[config.mk]
export PLATFORM = asap7
export DESIGN_NAME = reorder_buffer
export DESIGN_NICKNAME = d
export VERILOG_FILES = /design/src/rtl/rob_pkg.sv /design/src/rtl/rob_commit_select.sv /design/src/rtl/reorder_buffer.sv
export SDC_FILE = /design/constraint.sdc
export NUM_CORES = 1
export LEC_CHECK = 0
export ABC_AREA = 1
export BUFFER_PORTS_ARGS = -buffer_cell BUFx2_ASAP7_75t_R
export CAP_MARGIN = 20
export CORE_AREA = 0.8 0.8 22 22.2
export CORNER = WC
export DETAILED_ROUTE_END_ITERATION = 6
export DIE_AREA = 0 0 22.8 23
export PLACE_DENSITY = 0.58
export SETUP_SLACK_MARGIN = 10.0
export SYNTH_ARGS = -nofsm -noshare
export SYNTH_HDL_FRONTEND = slang
export SYNTH_SLANG_ARGS = --single-unit
[constraint.sdc]
# times in ps, capacitances in fF
create_clock -name clk_i -period 705 [get_ports clk_i]
set_input_delay 141 -clock clk_i [delete_from_list [all_inputs] [get_ports clk_i]]
set_output_delay 141 -clock clk_i [all_outputs]
set_load 10 [all_outputs]
[src/rtl/rob_pkg.sv]
// Shared widths and entry layout for the reorder buffer and its commit selector.
package rob_pkg;

  localparam int ROB_NUM_ENTRIES = 16;
  localparam int ROB_NUM_A_REGS  = 32;
  localparam int ROB_NUM_P_REGS  = 64;

  localparam int ROB_IDX_W    = $clog2(ROB_NUM_ENTRIES);
  localparam int PREG_W       = $clog2(ROB_NUM_P_REGS);
  localparam int AREG_W       = $clog2(ROB_NUM_A_REGS);
  localparam int COMMIT_WIDTH = 2;

  typedef struct packed {
    logic              valid;
    logic              done;
    logic              regwrite;
    logic [AREG_W-1:0] rd;
    logic [PREG_W-1:0] old_dest;
    logic [PREG_W-1:0] new_dest;
  } rob_entry_t;

endpackage

[src/rtl/rob_commit_select.sv]
// Combinational retirement decision for the two oldest ROB entries.
module rob_commit_select
  import rob_pkg::*;
(
  input  rob_entry_t        head0_i,
  input  rob_entry_t        head1_i,
  output logic              commit0_o,
  output logic              commit1_o,
  output logic              free0_en_o,
  output logic [PREG_W-1:0] free0_o,
  output logic              free1_en_o,
  output logic [PREG_W-1:0] free1_o
);

  // The younger entry may only retire alongside the older one to keep program order.
  assign commit0_o  = head0_i.valid & head0_i.done;
  assign commit1_o  = commit0_o & head1_i.valid & head1_i.done;
  assign free0_en_o = commit0_o & head0_i.regwrite;
  assign free1_en_o = commit1_o & head1_i.regwrite;
  assign free0_o    = head0_i.old_dest;
  assign free1_o    = head1_i.old_dest;

  logic unused_fields;
  assign unused_fields = ^{head0_i.rd, head0_i.new_dest, head1_i.rd, head1_i.new_dest};

endmodule

[src/rtl/reorder_buffer.sv]
// Dual-issue, dual-retire in-order reorder buffer feeding the renamer free list.
// Optional performance counters are built when ROB_PERF_CNT_EN is defined.
module reorder_buffer
  import rob_pkg::*;
#(
  parameter int NUM_ENTRIES = ROB_NUM_ENTRIES,
  parameter int NUM_A_REGS  = ROB_NUM_A_REGS,
  parameter int NUM_P_REGS  = ROB_NUM_P_REGS
) (
  input  logic                           clk_i,
  input  logic                           rst_i,
  input  logic                           alloc0_valid_i,
  input  logic                           alloc1_valid_i,
  input  logic                           alloc0_regwrite_i,
  input  logic                           alloc1_regwrite_i,
  input  logic [4:0]                     alloc0_rd_i,
  input  logic [4:0]                     alloc1_rd_i,
  input  logic [$clog2(NUM_P_REGS)-1:0]  alloc0_old_dest_i,
  input  logic [$clog2(NUM_P_REGS)-1:0]  alloc1_old_dest_i,
  input  logic [$clog2(NUM_P_REGS)-1:0]  alloc0_new_dest_i,
  input  logic [$clog2(NUM_P_REGS)-1:0]  alloc1_new_dest_i,
  output logic                           alloc_ready_o,
  output logic [$clog2(NUM_ENTRIES)-1:0] alloc0_idx_o,
  output logic [$clog2(NUM_ENTRIES)-1:0] alloc1_idx_o,
  input  logic                           cmpl0_valid_i,
  input  logic                           cmpl1_valid_i,
  input  logic [$clog2(NUM_ENTRIES)-1:0] cmpl0_idx_i,
  input  logic [$clog2(NUM_ENTRIES)-1:0] cmpl1_idx_i,
  output logic                           free_reg0_en_o,
  output logic                           free_reg1_en_o,
  output logic [$clog2(NUM_P_REGS)-1:0]  free_reg0_o,
  output logic [$clog2(NUM_P_REGS)-1:0]  free_reg1_o,
  output logic [1:0]                     commit_count_o,
  output logic                           empty_o,
  output logic                           full_o
`ifdef ROB_PERF_CNT_EN
  ,
  output logic [31:0]                    perf_commits_o,
  output logic [31:0]                    perf_alloc_stall_o
`endif
);

  localparam int IDX_W = $clog2(NUM_ENTRIES);
  localparam int AW    = $clog2(NUM_A_REGS);
  localparam logic [IDX_W:0] READY_LIMIT = (IDX_W+1)'(NUM_ENTRIES - 2);
  localparam logic [IDX_W:0] FULL_COUNT  = (IDX_W+1)'(NUM_ENTRIES);

  logic [IDX_W-1:0] head_q, head_d, tail_q, tail_d, head1;
  logic [IDX_W:0]   count_q, count_d;
  rob_entry_t       entries [NUM_ENTRIES];

  logic              alloc_ready, alloc0_en, alloc1_en;
  logic [IDX_W-1:0]  idx0, idx1;
  logic              c0, c1, fr0_en, fr1_en;
  logic [PREG_W-1:0] fr0, fr1;
  logic [1:0]        n_alloc, n_commit;

  // Readiness looks only at the registered count, so a same-cycle retire never helps.
  assign alloc_ready = (count_q <= READY_LIMIT);
  assign alloc0_en   = alloc_ready & alloc0_valid_i;
  assign alloc1_en   = alloc_ready & alloc1_valid_i;
  assign idx0        = tail_q;
  assign idx1        = tail_q + IDX_W'(alloc0_valid_i);
  assign head1       = head_q + IDX_W'(1);

  assign n_alloc  = {1'b0, alloc0_en} + {1'b0, alloc1_en};
  assign n_commit = {1'b0, c0} + {1'b0, c1};
  assign head_d   = head_q + IDX_W'(n_commit);
  assign tail_d   = tail_q + IDX_W'(n_alloc);
  assign count_d  = count_q + (IDX_W+1)'(n_alloc) - (IDX_W+1)'(n_commit);

  generate
    for (genvar gi = 0; gi < NUM_ENTRIES; gi++) begin : g_entry
      rob_entry_t entry_q;
      logic       cmpl_hit, commit_hit, alloc0_hit, alloc1_hit;

      assign cmpl_hit   = (cmpl0_valid_i && cmpl0_idx_i == IDX_W'(gi)) ||
                          (cmpl1_valid_i && cmpl1_idx_i == IDX_W'(gi));
      assign commit_hit = (c0 && head_q == IDX_W'(gi)) || (c1 && head1 == IDX_W'(gi));
      assign alloc0_hit = alloc0_en && idx0 == IDX_W'(gi);
      assign alloc1_hit = alloc1_en && idx1 == IDX_W'(gi);

      // Allocation only targets free slots and retirement only valid ones, so the
      // branches never compete for the same entry in a legal cycle.
      always_ff @(posedge clk_i) begin
        if (rst_i) begin
          entry_q.valid <= 1'b0;
          entry_q.done  <= 1'b0;
        end else if (alloc0_hit) begin
          entry_q <= '{valid: 1'b1, done: 1'b0, regwrite: alloc0_regwrite_i,
                       rd: alloc0_rd_i[AW-1:0], old_dest: alloc0_old_dest_i,
                       new_dest: alloc0_new_dest_i};
        end else if (alloc1_hit) begin
          entry_q <= '{valid: 1'b1, done: 1'b0, regwrite: alloc1_regwrite_i,
                       rd: alloc1_rd_i[AW-1:0], old_dest: alloc1_old_dest_i,
                       new_dest: alloc1_new_dest_i};
        end else if (commit_hit) begin
          entry_q.valid <= 1'b0;
          entry_q.done  <= 1'b0;
        end else if (cmpl_hit && entry_q.valid) begin
          entry_q.done <= 1'b1;
        end
      end

      assign entries[gi] = entry_q;
    end
  endgenerate

  rob_commit_select u_commit_select (
    .head0_i    (entries[head_q]),
    .head1_i    (entries[head1]),
    .commit0_o  (c0),
    .commit1_o  (c1),
    .free0_en_o (fr0_en),
    .free0_o    (fr0),
    .free1_en_o (fr1_en),
    .free1_o    (fr1)
  );

  always_ff @(posedge clk_i) begin
    if (rst_i) begin
      head_q         <= '0;
      tail_q         <= '0;
      count_q        <= '0;
      free_reg0_en_o <= 1'b0;
      free_reg1_en_o <= 1'b0;
      free_reg0_o    <= '0;
      free_reg1_o    <= '0;
      commit_count_o <= 2'd0;
    end else begin
      head_q         <= head_d;
      tail_q         <= tail_d;
      count_q        <= count_d;
      free_reg0_en_o <= fr0_en;
      free_reg1_en_o <= fr1_en;
      if (fr0_en) free_reg0_o <= fr0;
      if (fr1_en) free_reg1_o <= fr1;
      commit_count_o <= n_commit;
    end
  end

  assign alloc_ready_o = alloc_ready;
  assign alloc0_idx_o  = idx0;
  assign alloc1_idx_o  = idx1;
  assign empty_o       = (count_q == '0);
  assign full_o        = (count_q == FULL_COUNT);

`ifdef ROB_PERF_CNT_EN
  logic [31:0] perf_commits_q, perf_alloc_stall_q;

  always_ff @(posedge clk_i) begin
    if (rst_i) begin
      perf_commits_q     <= '0;
      perf_alloc_stall_q <= '0;
    end else begin
      perf_commits_q <= perf_commits_q + 32'(n_commit);
      if ((alloc0_valid_i | alloc1_valid_i) & ~alloc_ready)
        perf_alloc_stall_q <= perf_alloc_stall_q + 32'd1;
    end
  end

  assign perf_commits_o     = perf_commits_q;
  assign perf_alloc_stall_o = perf_alloc_stall_q;
`endif

endmodule

-- Yosys cells after proc, flatten, opt, wreduce, memory -nomap -nowiden
Index checks and enable logic that the tools add are counted.
- memory bits (read-only): 0
- bits in latches: 0
- register bits: 349
- memories kept: 0
- output and inout port bits: 27
- RAM bits: 0
- input bits: 50
- div/mod/pow operators: 0
- shifts and indexed selects: 0
- mux-type cells: 102
- reduce and logical (&&, ||, !) cells: 215
- equal/unequal tests: 91
- bitwise logic cells: 10
- multiply operators: 0
- add/subtract/negate cells: 8
- $lt $le $gt $ge: 3
- operators by type and width (cell ; number):
    $mux 20 ; 20
    $mux 18 ; 16
    $eq 4x4->1 const B ; 48
    $bmux 20 s4 ; 2
    $logic_and 1x1->1 ; 112
    $eq 4x3->1 const B ; 24
    $reduce_or 4->1 ; 16
    $eq 4x2->1 const B ; 12
    $mux 1 ; 48
    $reduce_bool 3->1 ; 16
    $logic_or 1x1->1 ; 32
    $mux 2 ; 16
    $reduce_and 2->1 ; 16
    $reduce_bool 2->1 ; 16
    $eq 4x1->1 const B ; 6
    $logic_not 4->1 ; 6
    $ge 5x5->1 const B ; 2
    $not 4->5 ; 2
    $add 4x2->4 ; 2
    $and 1x1->1 ; 7
    $add 5x2->5 ; 1
    $eq 5x5->1 const B ; 1
    $le 5x4->1 const B ; 1
    $logic_not 5->1 ; 1
    other kinds (5) ; 6

-- Longest topological paths before layout
Gate-level depths: netlist (run 1).
- depth in word-level cells: 12
- depth in mapped cells: 17

-- Cells and area by module
From an unflattened synthesis (run 1), not the netlist that was laid out.
- cells, all modules: 3161
- area, all modules: 363.756 µm²
- modules (own cells, without submodules) (module ; area each (µm²) ; cells each ; seq. area each (µm²) ; instances):
    reorder_buffer ; 362.153 ; 3142 ; 101.768 ; 1
    rob_commit_select ; 1.604 ; 19 ; 0.000 ; 1

-- Least setup slack after synthesis (run 1)
Ideal clock, no wire load.
- kind: register -> register
- from: register head_q[0]
- to: register count_q[2]
- clock period less this slack: 708.3 ps
- cell stages (with the launch flop): 13
- path slack: -3.3 ps
- path buffers: 2
- data arrival time: 680.0 ps
- setup time: 28.3 ps
- cells stage by stage: DFFHQNx1 -> BUFx4f -> NAND2x2 -> BUFx4f -> OAI22x1 -> NOR2x1 -> OAI21x1 -> NOR2x2 -> NOR3x2 -> FAx1 -> FAx1 -> FAx1 -> AND2x2
- cells in the longest elaborated chain, start to end: 9
- elaborated cells between the ends (all ways): 14
- ends and longest elaborated chain (what ; RTL line ; text):
    start, declared ; reorder_buffer.sv:48 ; logic [IDX_W-1:0] head_q, head_d, tail_q, tail_d, head1;
    start signal, assigned ; reorder_buffer.sv:122 ; head_q <= '0;
    start signal, assigned ; reorder_buffer.sv:131 ; head_q <= head_d;
    $add 4x1->4 or $not 4->5 (tied branches) ; reorder_buffer.sv:64, reorder_buffer.sv:110 ;
    $not 4->5 (not written as such) or $bmux 20 s4 (tied branches) ; reorder_buffer.sv:111, reorder_buffer.sv:110 ;
    $bmux 20 s4 or $mux 20 (tied branches) ; reorder_buffer.sv:111, reorder_buffer.sv:110 ;
    $mux 20 (on tied branches) ; reorder_buffer.sv:111, reorder_buffer.sv:110 ;
    $mux 20 (not written as such) or $and 1x1->1 (tied branches) ; reorder_buffer.sv:111, rob_commit_select.sv:16 ;
    $and 1x1->1 (2 in a row) ; rob_commit_select.sv:17 ; assign commit1_o = commit0_o & head1_i.valid & head1_i.done;
    $add 1x1->2 (*) ; reorder_buffer.sv:67 ; assign n_commit = {1'b0, c0} + {1'b0, c1};
    named net n_commit[1] ; reorder_buffer.sv:56 ; logic [1:0] n_alloc, n_commit;
    $sub 5x2->5 (*) ; reorder_buffer.sv:70 ; assign count_d = count_q + (IDX_W+1)'(n_alloc) - (IDX_W+1)'(n_commit);
    named net count_d[2] ; reorder_buffer.sv:49 ; logic [IDX_W:0] count_q, count_d;
    end signal, assigned ; reorder_buffer.sv:133 ; count_q <= count_d;
    end, declared ; reorder_buffer.sv:49 ;
Mark *: on every way through the listed nets, which the timed path passes. The rest lies on a longest branch. The select of a mux whose other input is x is not followed.
A chain may end at the register's enable or synchronous reset.

-- Final worst setup path (run 1)
- from: register head_q[0]
- to: register count_q[4]
- cells in the longest elaborated chain, start to end: 9
- elaborated cells between the ends (all ways): 14
- ends and longest elaborated chain (what ; RTL line):
    $add 4x1->4 or $not 4->5 (tied branches) ; reorder_buffer.sv:64, reorder_buffer.sv:110
    $not 4->5 (not written as such) or $bmux 20 s4 (tied branches) ; reorder_buffer.sv:111, reorder_buffer.sv:110
    $bmux 20 s4 or $mux 20 (tied branches) ; reorder_buffer.sv:111, reorder_buffer.sv:110
    $mux 20 (on tied branches) ; reorder_buffer.sv:111, reorder_buffer.sv:110
    $mux 20 (not written as such) or $and 1x1->1 (tied branches) ; reorder_buffer.sv:111, rob_commit_select.sv:16
    $and 1x1->1 (2 in a row) ; rob_commit_select.sv:17
    $add 1x1->2 (*) ; reorder_buffer.sv:67
    named net n_commit[1] ; reorder_buffer.sv:56
    $sub 5x2->5 (*) ; reorder_buffer.sv:70
Marks and branches as above.

==> results of run 1 <==
==> cells by family (layout without fill, tap and decap cells) <==
| group | Yosys count | in the layout |
|---|---|---|
| AND/OR/NAND/NOR | 508 | 509 |
| XOR/XNOR | 7 | 7 |
| buffers and inverters | 316 | 367 |
| flip-flops | 173 | 173 |
| AO/OA/AOI/OAI | 551 | 551 |
| adder cells (fa/ha/maj) | 4 | 4 |
==> cell usage after synthesis, types with 16 or more instances <==
cell type and number:
AO21x1 230, BUFx2 67, DFFHQNx1 173, AND2x2 20
AO22x1 78, NOR2x2 16, OR3x1 26, AND3x1 29
NAND2x1 53, BUFx3 20, NOR2x1 320, INVx1 197
OAI21x1 78, OA21x2 58, OAI22x1 35, AOI21x1 45
==> power by group through the flow <==
| stage | registers [W] | clock network, W | logic (W) |
|---|---|---|---|
| 4_1_cts | 0.000359 | 0.000282 | 0.000313 |
| 6_report | 0.000359 | 0.000280 | 0.000314 |
| 3_5_place_dp | 0.000366 | 0 | 0.000310 |
| 2_1_floorplan | 0.000360 | 0 | 0.000277 |
| 3_3_place_gp | 0.000366 | 0 | 0.000307 |
| 5_1_grt | 0.000361 | 0.000290 | 0.000329 |
==> flip-flops by register name (all words and copies together) (netlist names) <==
signal and flops:
count_q 5, entries 144, free_reg0_o 6, alloc0_idx_o 4, head_q 4, free_reg1_o 6
free_reg0_en_o 1, free_reg1_en_o 1, commit_count_o 2
==> stage by stage <==
stage	setup TNS, ps	cells	utilization (%)
CTS	0	1762	42.2
global route	-8.24	1769	42.4
detailed placement	-5.36	1726	40.2
finish	0	1769	42.4
floorplan	0	1559	-
global placement	0	1726	40.2
==> placed cells by master, fill, tap and decap left out, types with 5 or more instances in the layout <==
cell / n
OR2x2: 10
BUFx16f: 16
AO32x1: 9
INVx2: 9
BUFx2: 113
BUFx6f: 8
NOR2x1: 319
OR3x1: 26
AOI21x1: 45
AO21x1: 230
AND2x2: 20
NAND3x1: 8
OA21x2: 58
NAND2x1: 54
OR4x1: 11
NAND2x2: 7
XOR2x2: 5
AOI22x1: 6
AO22x1: 78
DFFHQNx1: 172
NOR2x2: 17
BUFx3: 8
INVx1: 194
AND3x1: 29
OAI21x1: 78
OAI22x1: 35
==> layout make-up <==
type / count / area [um2]
clock inverter: 7 / 0.904
inverter: 206 / 9.27
multi-input combinational: 1071 / 108
clock buffer: 24 / 7.17
sequential: 173 / 50.5
timing repair buffer: 130 / 10.6
tap: 158 / 4.61
fill: 2336 / 260
==> worst reg2reg max path: stages (launching register included) <==
cell      delay [ps]
DFFHQNx2         122
INVx4             37
BUFx6f            40
NOR2x1            19
OAI21x1           24
AOI21x1           22
NOR2x1            22
NAND2x1           21
NAND2x2           32
NOR3x2            29
FAx1              80
FAx1              43
BUFx3             43
INVx1             14
AND3x1            44
OR3x1             29
AND3x1            34
==> metal layers <==
metal  track usage (%)  up-vias  wire, um
M5                1.93        0        67
M2                26.1     7398      1950
M7                   0        -         0
M3                19.7      762      2090
M4                2.05       64       390
M6                   0        0         0
M1                   -     5240         -
==> path summary, 6_finish.rpt <==
kind,depth (start not counted),from,slack (ps),endpoint
setup / recovery,16,head_q[0],24,count_q[4]
hold / removal,3,alloc0_old_dest_i[1],91,entries[207]
setup reg to reg,16,head_q[0],24,count_q[4]
hold reg to reg,3,free_reg0_o[3],93,free_reg0_o[3]
==> repair_timing <==
action	in CTS	in global routing
resized for setup	6	11
setup buffers	5	6
endpoints found under the setup margin	3	16
gates cloned	0	1
pin swaps	4	7
==> flow_summary.json, run 1 <==
{
  "diodes": 0,
  "period_needed_ps": 681,
  "initial_core_util_pct": 39.4,
  "grt_pass1_wl_um": 6630,
  "drt_iter0_markers": 244,
  "clk_pin_slew_ps": 21,
  "synth_top_area_share_pct": 28.4,
  "whs_ps": 91.2,
  "clk_latency_ps": 117,
  "rsz0062_at_grt": "yes",
  "finalClockSkew_ps": 9.12,
  "area_growth_pct": 7.65,
  "place_congestion": 0.579,
  "path_delay_family": "simple AND/OR/NAND/NOR gates",
  "via_per_inst": 7.61,
  "critPathKind": "flop to flop",
  "finalHoldViolations": 0,
  "synth-seq-area-share_pct": 28.4,
  "crit_fanout": 6,
  "syn-num-nets": 1612,
  "preCtsSetupSlack_ps": -5.36,
  "combPwrFrac_pct": 33.0,
  "leakage_nw": 2430,
  "dieArea_um2": 524,
  "pwr-share-clk_pct": 29.4,
  "cp-start-kind": "flop",
  "drv_slew": 0,
  "drc_errors": 0,
  "htree_levels": 4,
  "rows": 79,
  "grtUsageTotal_pct": 10.2,
  "synth-simple-area-share_pct": 26.4,
  "yosysWarnings": 1,
  "fmax_mhz": 1470,
  "synthFlopType": "DFFHQNx1",
  "maxCapViolations": 0,
  "yosys.area.top_type": "DFFHQNx1",
  "power_density_nw_per_um2": 4980,
  "die_w_um": 22.8,
  "synthCells": 1559,
  "synth_fa_ha_area_share_pct": 0.418,
  "ys_ff_latch": 173,
  "numPortBuffers": 54,
  "syn-cell-area_um2": 178,
  "synthArstFlopShare_pct": 0,
  "clockRootBuffer": "BUFx8",
  "core_um2": 452,
  "crit_buf_inv": 4,
  "cts_tree": "built",
  "grt-ovfl-total": 0,
  "syn_area_per_cell_um2": 0.114,
  "cts-hold-fix-buffers": 0,
  "cts_buffer_depth": 2,
  "worstPathCellList": "INVx4 -> BUFx6f -> NOR2x1 -> OAI21x1 -> AOI21x1 -> NOR2x1 -> NAND2x1 -> NAND2x2 -> NOR3x2 -> FAx1 -> FAx1 -> BUFx3 -> INVx1 -> AND3x1 -> OR3x1 -> AND3x1",
  "place_area_um2": 182,
  "drt-total-wl_um": 4490,
  "ys_types": 41,
  "p_sw_share_pct": 32.8,
  "ant_nets": 0,
  "irDropWorstVdd_mv": 1.98,
  "finalSetupViolCount": 0,
  "synth_area_leaders": "DFFHQNx1 (28%), NOR2x1 (16%), AO21x1 (11%), AO22x1 (5.8%), OAI21x1 (5.1%)",
  "synth-xor-area-share_pct": 0.632,
  "relSlewSlack_pct": 19.7,
  "layout-drive-gt1-share_pct": 18.9,
  "floorplan.io_pins": 77,
  "hp-class": "input port to flop",
  "stdcell_area_um2": 191,
  "period_share_pct": 96.6,
  "seq_power_share_pct": 37.7,
  "p_total_w": 0.000952,
  "wl_per_cell_um": 2.54,
  "dp_hpwl_um": 3300,
  "grt_max_degree": 45,
  "grt_pass1_vias": 11300,
  "drtPass1Iterations": 4,
  "net-switching-power_w": 0.000313,
  "synth-compound-area-share_pct": 33.4,
  "status": "complete, no violations",
  "synth_comb_area_leader": "compound AO/OA/AOI/OAI gates",
  "worst_path_max_delay_cell": "DFFHQNx2",
  "setup_ws_ps": 24.2,
  "critical_path_arrival_ps": 772,
  "vias": 13500,
  "cp.required_ps": 797,
  "final_nets": 1652,
  "worstMarginPinSlew_ps": 257,
  "clock-sinks": 173,
  "numCtsBuffers": 17,
  "end_kind": "flop",
  "max_stage_delay_ps": 122,
  "die_h_um": 23,
  "p_int_w": 0.000637
}
No activity file was read; power rests on OpenSTA's default activity.
==> run 2, diff against run 1 <==
==> constraint.sdc (replaced) <==
# times in ps, capacitances in fF
create_clock -name clk_i -period 570 [get_ports clk_i]
set_input_delay 114 -clock clk_i [delete_from_list [all_inputs] [get_ports clk_i]]
set_output_delay 114 -clock clk_i [all_outputs]
set_load 10 [all_outputs]
==> run 2 against run 1 <==
The flow now finishes with violations (negative setup slack). Final cell count rose by 4.2%. Worst setup slack lost 140 ps. Sequential power rose by 21%. Sequential share of layout area fell by 1.3 points. Hold slack worse by 44 ps. Combinational power up 34%. Design area increased by 5.1%. Critical endpoint is now count_q[2]. Highest routed layer unchanged.
==> flow_summary.json, run 2 (synthesized netlist as in run 1, its figures left out) <==
{
  "irDropWorstVdd_mv": 2.49,
  "finalClockSkew_ps": 10.9,
  "rows": 79,
  "wl_per_cell_um": 2.55,
  "grt_max_degree": 45,
  "final_core_util_pct": 44.5,
  "finalNonFillerCells": 1843,
  "net-switching-power_w": 0.000400,
  "critical_path_arrival_ps": 782,
  "rsz0062_at_grt": "yes",
  "seq_power_share_pct": 35.9,
  "drv_slew": 0,
  "numPortBuffers": 54,
  "clk_pin_slew_ps": 21,
  "htree_levels": 4,
  "violations": "negative setup slack",
  "dieArea_um2": 524,
  "top_layer": "M5",
  "end_kind": "flop",
  "cts_tree": "built",
  "ant_nets": 0,
  "p_sw_share_pct": 32.9,
  "drc_errors": 0,
  "clockRootBuffer": "BUFx8",
  "period_share_pct": 121,
  "critPathKind": "flop to flop",
  "grt_pass1_vias": 11800,
  "final_common_cell": "NOR2x1",
  "grt-ovfl-total": 0,
  "numCtsBuffers": 17,
  "fmax_mhz": 1450,
  "m3_length_um": 2140,
  "cp-start-kind": "flop",
  "die_w_um": 22.8,
  "status": "complete, but fails checks",
  "largest_reg_flops": 144,
  "whs_ps": 47.5,
  "post-place-cells": 1782,
  "period_needed_ps": 689,
  "grtUsageTotal_pct": 10.8,
  "relSlewSlack_pct": 27.6,
  "maxCapViolations": 0,
  "layout-drive-gt1-share_pct": 24.1,
  "drtPass1Iterations": 4,
  "pwr-share-clk_pct": 29.4,
  "grt_pass1_wl_um": 6970,
  "area_growth_pct": 13.1,
  "clk_latency_ps": 119,
  "final_nets": 1725,
  "drt-total-wl_um": 4710,
  "hp-class": "input port to flop",
  "p_int_w": 0.000813,
  "drt_iter0_markers": 210,
  "combPwrFrac_pct": 34.7,
  "power_density_nw_per_um2": 6050,
  "die_h_um": 23,
  "wl_m4_um": 467,
  "floorplan.io_pins": 77,
  "worstMarginPinSlew_ps": 232,
  "core_um2": 452,
  "wl_m2_um": 2040,
  "leakage_nw": 2710,
  "via_per_inst": 7.53,
  "finalSetupViolCount": 39,
  "reg2reg_from": "head_q[0]",
  "cts-hold-fix-buffers": 0,
  "place_congestion": 0.598,
  "min-delay-start": "rst_i",
  "clock-sinks": 173,
  "crit_fanout": 19,
  "finalHoldViolations": 0,
  "final_cell_mix": "NOR2x1 (297), AO21x1 (230), INVx1 (191), DFFHQNx1 (172), BUFx2 (139)",
  "crit_path_start": "head_q[0]",
  "dp_hpwl_um": 3520,
  "cts_buffer_depth": 2,
  "vias": 13900,
  "cp.required_ps": 663,
  "initial_core_util_pct": 39.4,
  "setup_ws_ps": -119,
  "diodes": 0
}
==> run 2: cell count changes in the layout (fill, tap and decap cells not counted), moves of 2 or more <==
cell,previous run,this run
BUFx12f,2,5
BUFx2,113,139
BUFx3,8,34
BUFx4f,0,3
BUFx6f,8,24
INVx1,194,191
NAND2x1,54,52
NAND2x2,7,9
NOR2x1,319,297
NOR2x2,17,39
==> run 2: layer usage <==
| layer | track usage (%) | vias up |
|---|---|---|
| M1 | - | 5387 |
| M2 | 27.5 | 7699 |
| M3 | 20.2 | 745 |
| M4 | 2.94 | 56 |
| M5 | 1.85 | 0 |
| M6 | 0 | 0 |
| M7 | 0 | - |
==> run 2: worst paths after layout <==
kind / to / slack [ps] / depth (start not counted)
min: alloc0_idx_o[2] / 47 / 3
min reg2reg: free_reg0_o[0] / 93 / 3
max: count_q[2] / -119 / 11
max reg2reg: count_q[2] / -119 / 11
==> run 2: layout make-up <==
class	count	area, um2
clock buffers	27	7.61
clock inverters	5	1.01
fillers	2362	250
inverters	206	9.45
multi-input cells	1071	110
flip-flops and latches	173	50.5
well taps	158	4.61
repair buffers	203	18.1
==> run 2: power groups by stage <==
stage | Combinational, W | Clock (W) | Sequential, W
6_report | 0.000422 | 0.000358 | 0.000436
5_1_grt | 0.000442 | 0.000370 | 0.000439
4_1_cts | 0.000420 | 0.000359 | 0.000436
3_5_place_dp | 0.000417 | 0 | 0.000446
3_3_place_gp | 0.000415 | 0 | 0.000446
2_1_floorplan | 0.000355 | 0 | 0.000445
==> run 2: per-stage QoR <==
stage	setup slack (ps)	TNS (ps)	total power [W]	cell area (um2)
final	-119	-1474	0.00122	201
after floorplan	-119	-802	0.000800	181
after global placement	-127	-2604	0.000860	188
after detailed placement	-140	-2994	0.000862	188
after global routing	-143	-2387	0.00125	201
after CTS	-125	-1376	0.00122	199
==> run 2: repair_timing <==
action / CTS / global route
gates cloned: 2 / 2
gates resized for setup: 44 / 20
setup endpoints to repair: 51 / 65
hold endpoints to repair: 0 / 0
setup buffers: 15 / 10
pin swaps: 19 / 11
==> run 2: critical path, cell delays in order, from the launching register on <==
cell	delay (ps)
DFFHQNx2	123
BUFx12f	52
NAND2x2	49
OAI22x1	34
NOR2x1	24
NOR2x1	27
NOR2x2	27
NOR3x2	29
FAx1	87
FAx1	80
FAx1	89
AND2x2	38
==> run 3, diff against run 2 <==
--- a/config.mk
+++ b/config.mk
@@ -8,11 +8,11 @@
 export ABC_AREA = 1
 export BUFFER_PORTS_ARGS = -buffer_cell BUFx2_ASAP7_75t_R
 export CAP_MARGIN = 20
-export CORE_AREA = 0.8 0.8 22 22.2
+export CORE_AREA = 0.8 0.8 23.5 23.7
 export CORNER = WC
 export DETAILED_ROUTE_END_ITERATION = 6
-export DIE_AREA = 0 0 22.8 23
-export PLACE_DENSITY = 0.58
+export DIE_AREA = 0 0 24.3 24.5
+export PLACE_DENSITY = 0.52
 export SETUP_SLACK_MARGIN = 10.0
 export SYNTH_ARGS = -nofsm -noshare
 export SYNTH_HDL_FRONTEND = slang
==> run 3 against run 2 <==
The flow still finishes with violations (negative setup slack). Largest power group unchanged. Maximum frequency is essentially flat. Final cell count increased by 1.2%. Sequential share of layout area is 0.20 points lower. Register-to-register slack is essentially flat. Sequential power is essentially flat. First-iteration DRC count grew 42%. Total power shrank 1.4%. Combinational power barely moved. Die area grew 14%. Critical endpoint is now count_q[3]. Non-clock buffer count is 14 higher.
==> flow_summary.json, run 3 (synthesized netlist as in run 1, its figures left out) <==
{
  "status": "complete, but fails checks",
  "violations": "negative setup slack",
  "layout-drive-gt1-share_pct": 25.0,
  "ant_nets": 0,
  "irDropWorstVdd_mv": 2.53,
  "cpMostUsedCell": "NOR2x1",
  "wl_m4_um": 434,
  "largest_reg_flops": 144,
  "crit_buf_inv": 3,
  "path_delay_family": "simple AND/OR/NAND/NOR gates",
  "end_kind": "flop",
  "drc_errors": 0,
  "dieArea_um2": 595,
  "crit_fanout": 6,
  "max_stage_delay_ps": 116,
  "grtUsageTotal_pct": 10.1,
  "rsz0062_at_grt": "yes",
  "wl_m2_um": 2220,
  "grt_pass1_wl_um": 7140,
  "drv_slew": 0,
  "clk_latency_ps": 122,
  "rows": 84,
  "preCtsSetupSlack_ps": -129,
  "dp_hpwl_um": 3680,
  "clock-sinks": 173,
  "clockRootBuffer": "BUFx8",
  "post-place-cells": 1802,
  "setup_ws_ps": -119,
  "critPathKind": "flop to flop",
  "critical_path_arrival_ps": 783,
  "cp-start-kind": "flop",
  "worst_path_max_delay_cell": "DFFHQNx2",
  "numCtsBuffers": 17,
  "finalNonFillerCells": 1866,
  "place_congestion": 0.587,
  "worstMarginPinSlew_ps": 219,
  "cts_buffer_depth": 2,
  "wl_per_cell_um": 2.64,
  "finalClockSkew_ps": 11.6,
  "relSlewSlack_pct": 31.5,
  "cts_tree": "built",
  "maxCapViolations": 0,
  "die_w_um": 24.3,
  "fmax_mhz": 1450,
  "whs_path_depth": 3,
  "p_total_w": 0.00120,
  "fill_cells": 2627,
  "via_per_inst": 7.42,
  "period_needed_ps": 689,
  "m3_length_um": 2200,
  "setup_tns_ps": -1434,
  "grt-ovfl-total": 0,
  "drt-total-wl_um": 4920,
  "hp-class": "input port to flop",
  "drt_iter0_markers": 299,
  "finalSetupViolCount": 34,
  "finalHoldViolations": 0,
  "min-delay-start": "alloc0_old_dest_i[5]",
  "die_h_um": 24.5,
  "reg2reg_from": "head_q[0]",
  "reg2reg_slack_ps": -119,
  "vias": 13800,
  "rr_endpoint": "count_q[3]",
  "initial_core_util_pct": 34.6,
  "drtPass1Iterations": 4,
  "floorplan.io_pins": 77,
  "final_common_cell": "NOR2x1",
  "holdPathEnd": "entries[151]",
  "final_nets": 1739,
  "leakage_nw": 2770,
  "grt_max_degree": 45,
  "final_cell_mix": "NOR2x1 (294), AO21x1 (230), INVx1 (189), DFFHQNx1 (172), BUFx2 (146)",
  "cp.required_ps": 664,
  "power_density_nw_per_um2": 5920,
  "numPortBuffers": 54,
  "grt_pass1_vias": 11800,
  "period_share_pct": 121,
  "cts-hold-fix-buffers": 0,
  "diodes": 0,
  "reg2reg_depth": 16,
  "worstPathCellList": "BUFx6f -> BUFx12f -> NOR2x1 -> OAI21x1 -> AOI21x1 -> NOR2x1 -> NAND2x1 -> NAND2x2 -> BUFx3 -> AOI21x1 -> XOR2x2 -> NOR2x1 -> FAx1 -> FAx1 -> OR3x1 -> AND3x1",
  "core_um2": 514,
  "htree_levels": 4,
  "clk_pin_slew_ps": 21,
  "area_growth_pct": 14.0
}
[run 3: cell type report]
class                   count  area, um2  share of cell area [%]
clock buffers              23       6.82                    3.37
well taps                 168       4.90                    2.42
repair buffers            217       20.0                    9.88
multi-input cells        1071        110                    54.3
inverters                 206       9.45                    4.66
flip-flops and latches    173       50.5                    24.9
clock inverters             8       1.01                   0.496
[run 3: routing by layer]
metal | up-vias | GRT usage, %
M1 | 5414 | -
M5 | 2 | 2.02
M2 | 7611 | 25.8
M3 | 753 | 18.5
M7 | - | 0
M4 | 69 | 3.13
M6 | 0 | 0
[run 3: worst max path at each step]
stage / from / to / slack [ps] / depth (start not counted)
floorplan: head_q[0] / count_q[2] / -119 / 12
global placement: head_q[0] / count_q[2] / -122 / 11
detailed placement: head_q[0] / count_q[2] / -129 / 11
CTS: head_q[0] / count_q[2] / -124 / 13
global route: head_q[0] / count_q[2] / -148 / 15
finish: head_q[0] / count_q[3] / -119 / 16
[run 3: report_power, final]
group          switching [W]  internal (W)  total (W)
combinational       0.000238      0.000184   0.000424
clock               0.000130      0.000208   0.000339
sequential         0.0000339      0.000402   0.000436
total               0.000403      0.000794    0.00120
[run 3: through the flow]
stage	util, %	instance area (um2)	hold WS (ps)
2_1_floorplan	-	181	85.1
3_3_place_gp	36.8	189	93.6
3_5_place_dp	36.8	189	94.1
4_1_cts	38.7	199	55.6
5_1_grt	39.4	203	53.3
6_report	39.4	203	62.2
[run 3: timing repair]
item                       in CTS  in global routing
setup buffers                  12                 21
pin swaps                      17                 24
gates cloned                    1                  0
resized for setup              33                 56
setup endpoints to repair      51                 60
[run 3: worst register-to-register path, delay by kind of cell, from the launching register on]
| kind | cells | stage delay, ps |
|---|---|---|
| buf+inv | 3 | 116 |
| compound gates | 3 | 66 |
| xor+xnor | 1 | 49 |
| fa+ha+maj | 2 | 118 |
| flops | 1 | 116 |
| simple gates | 7 | 197 |
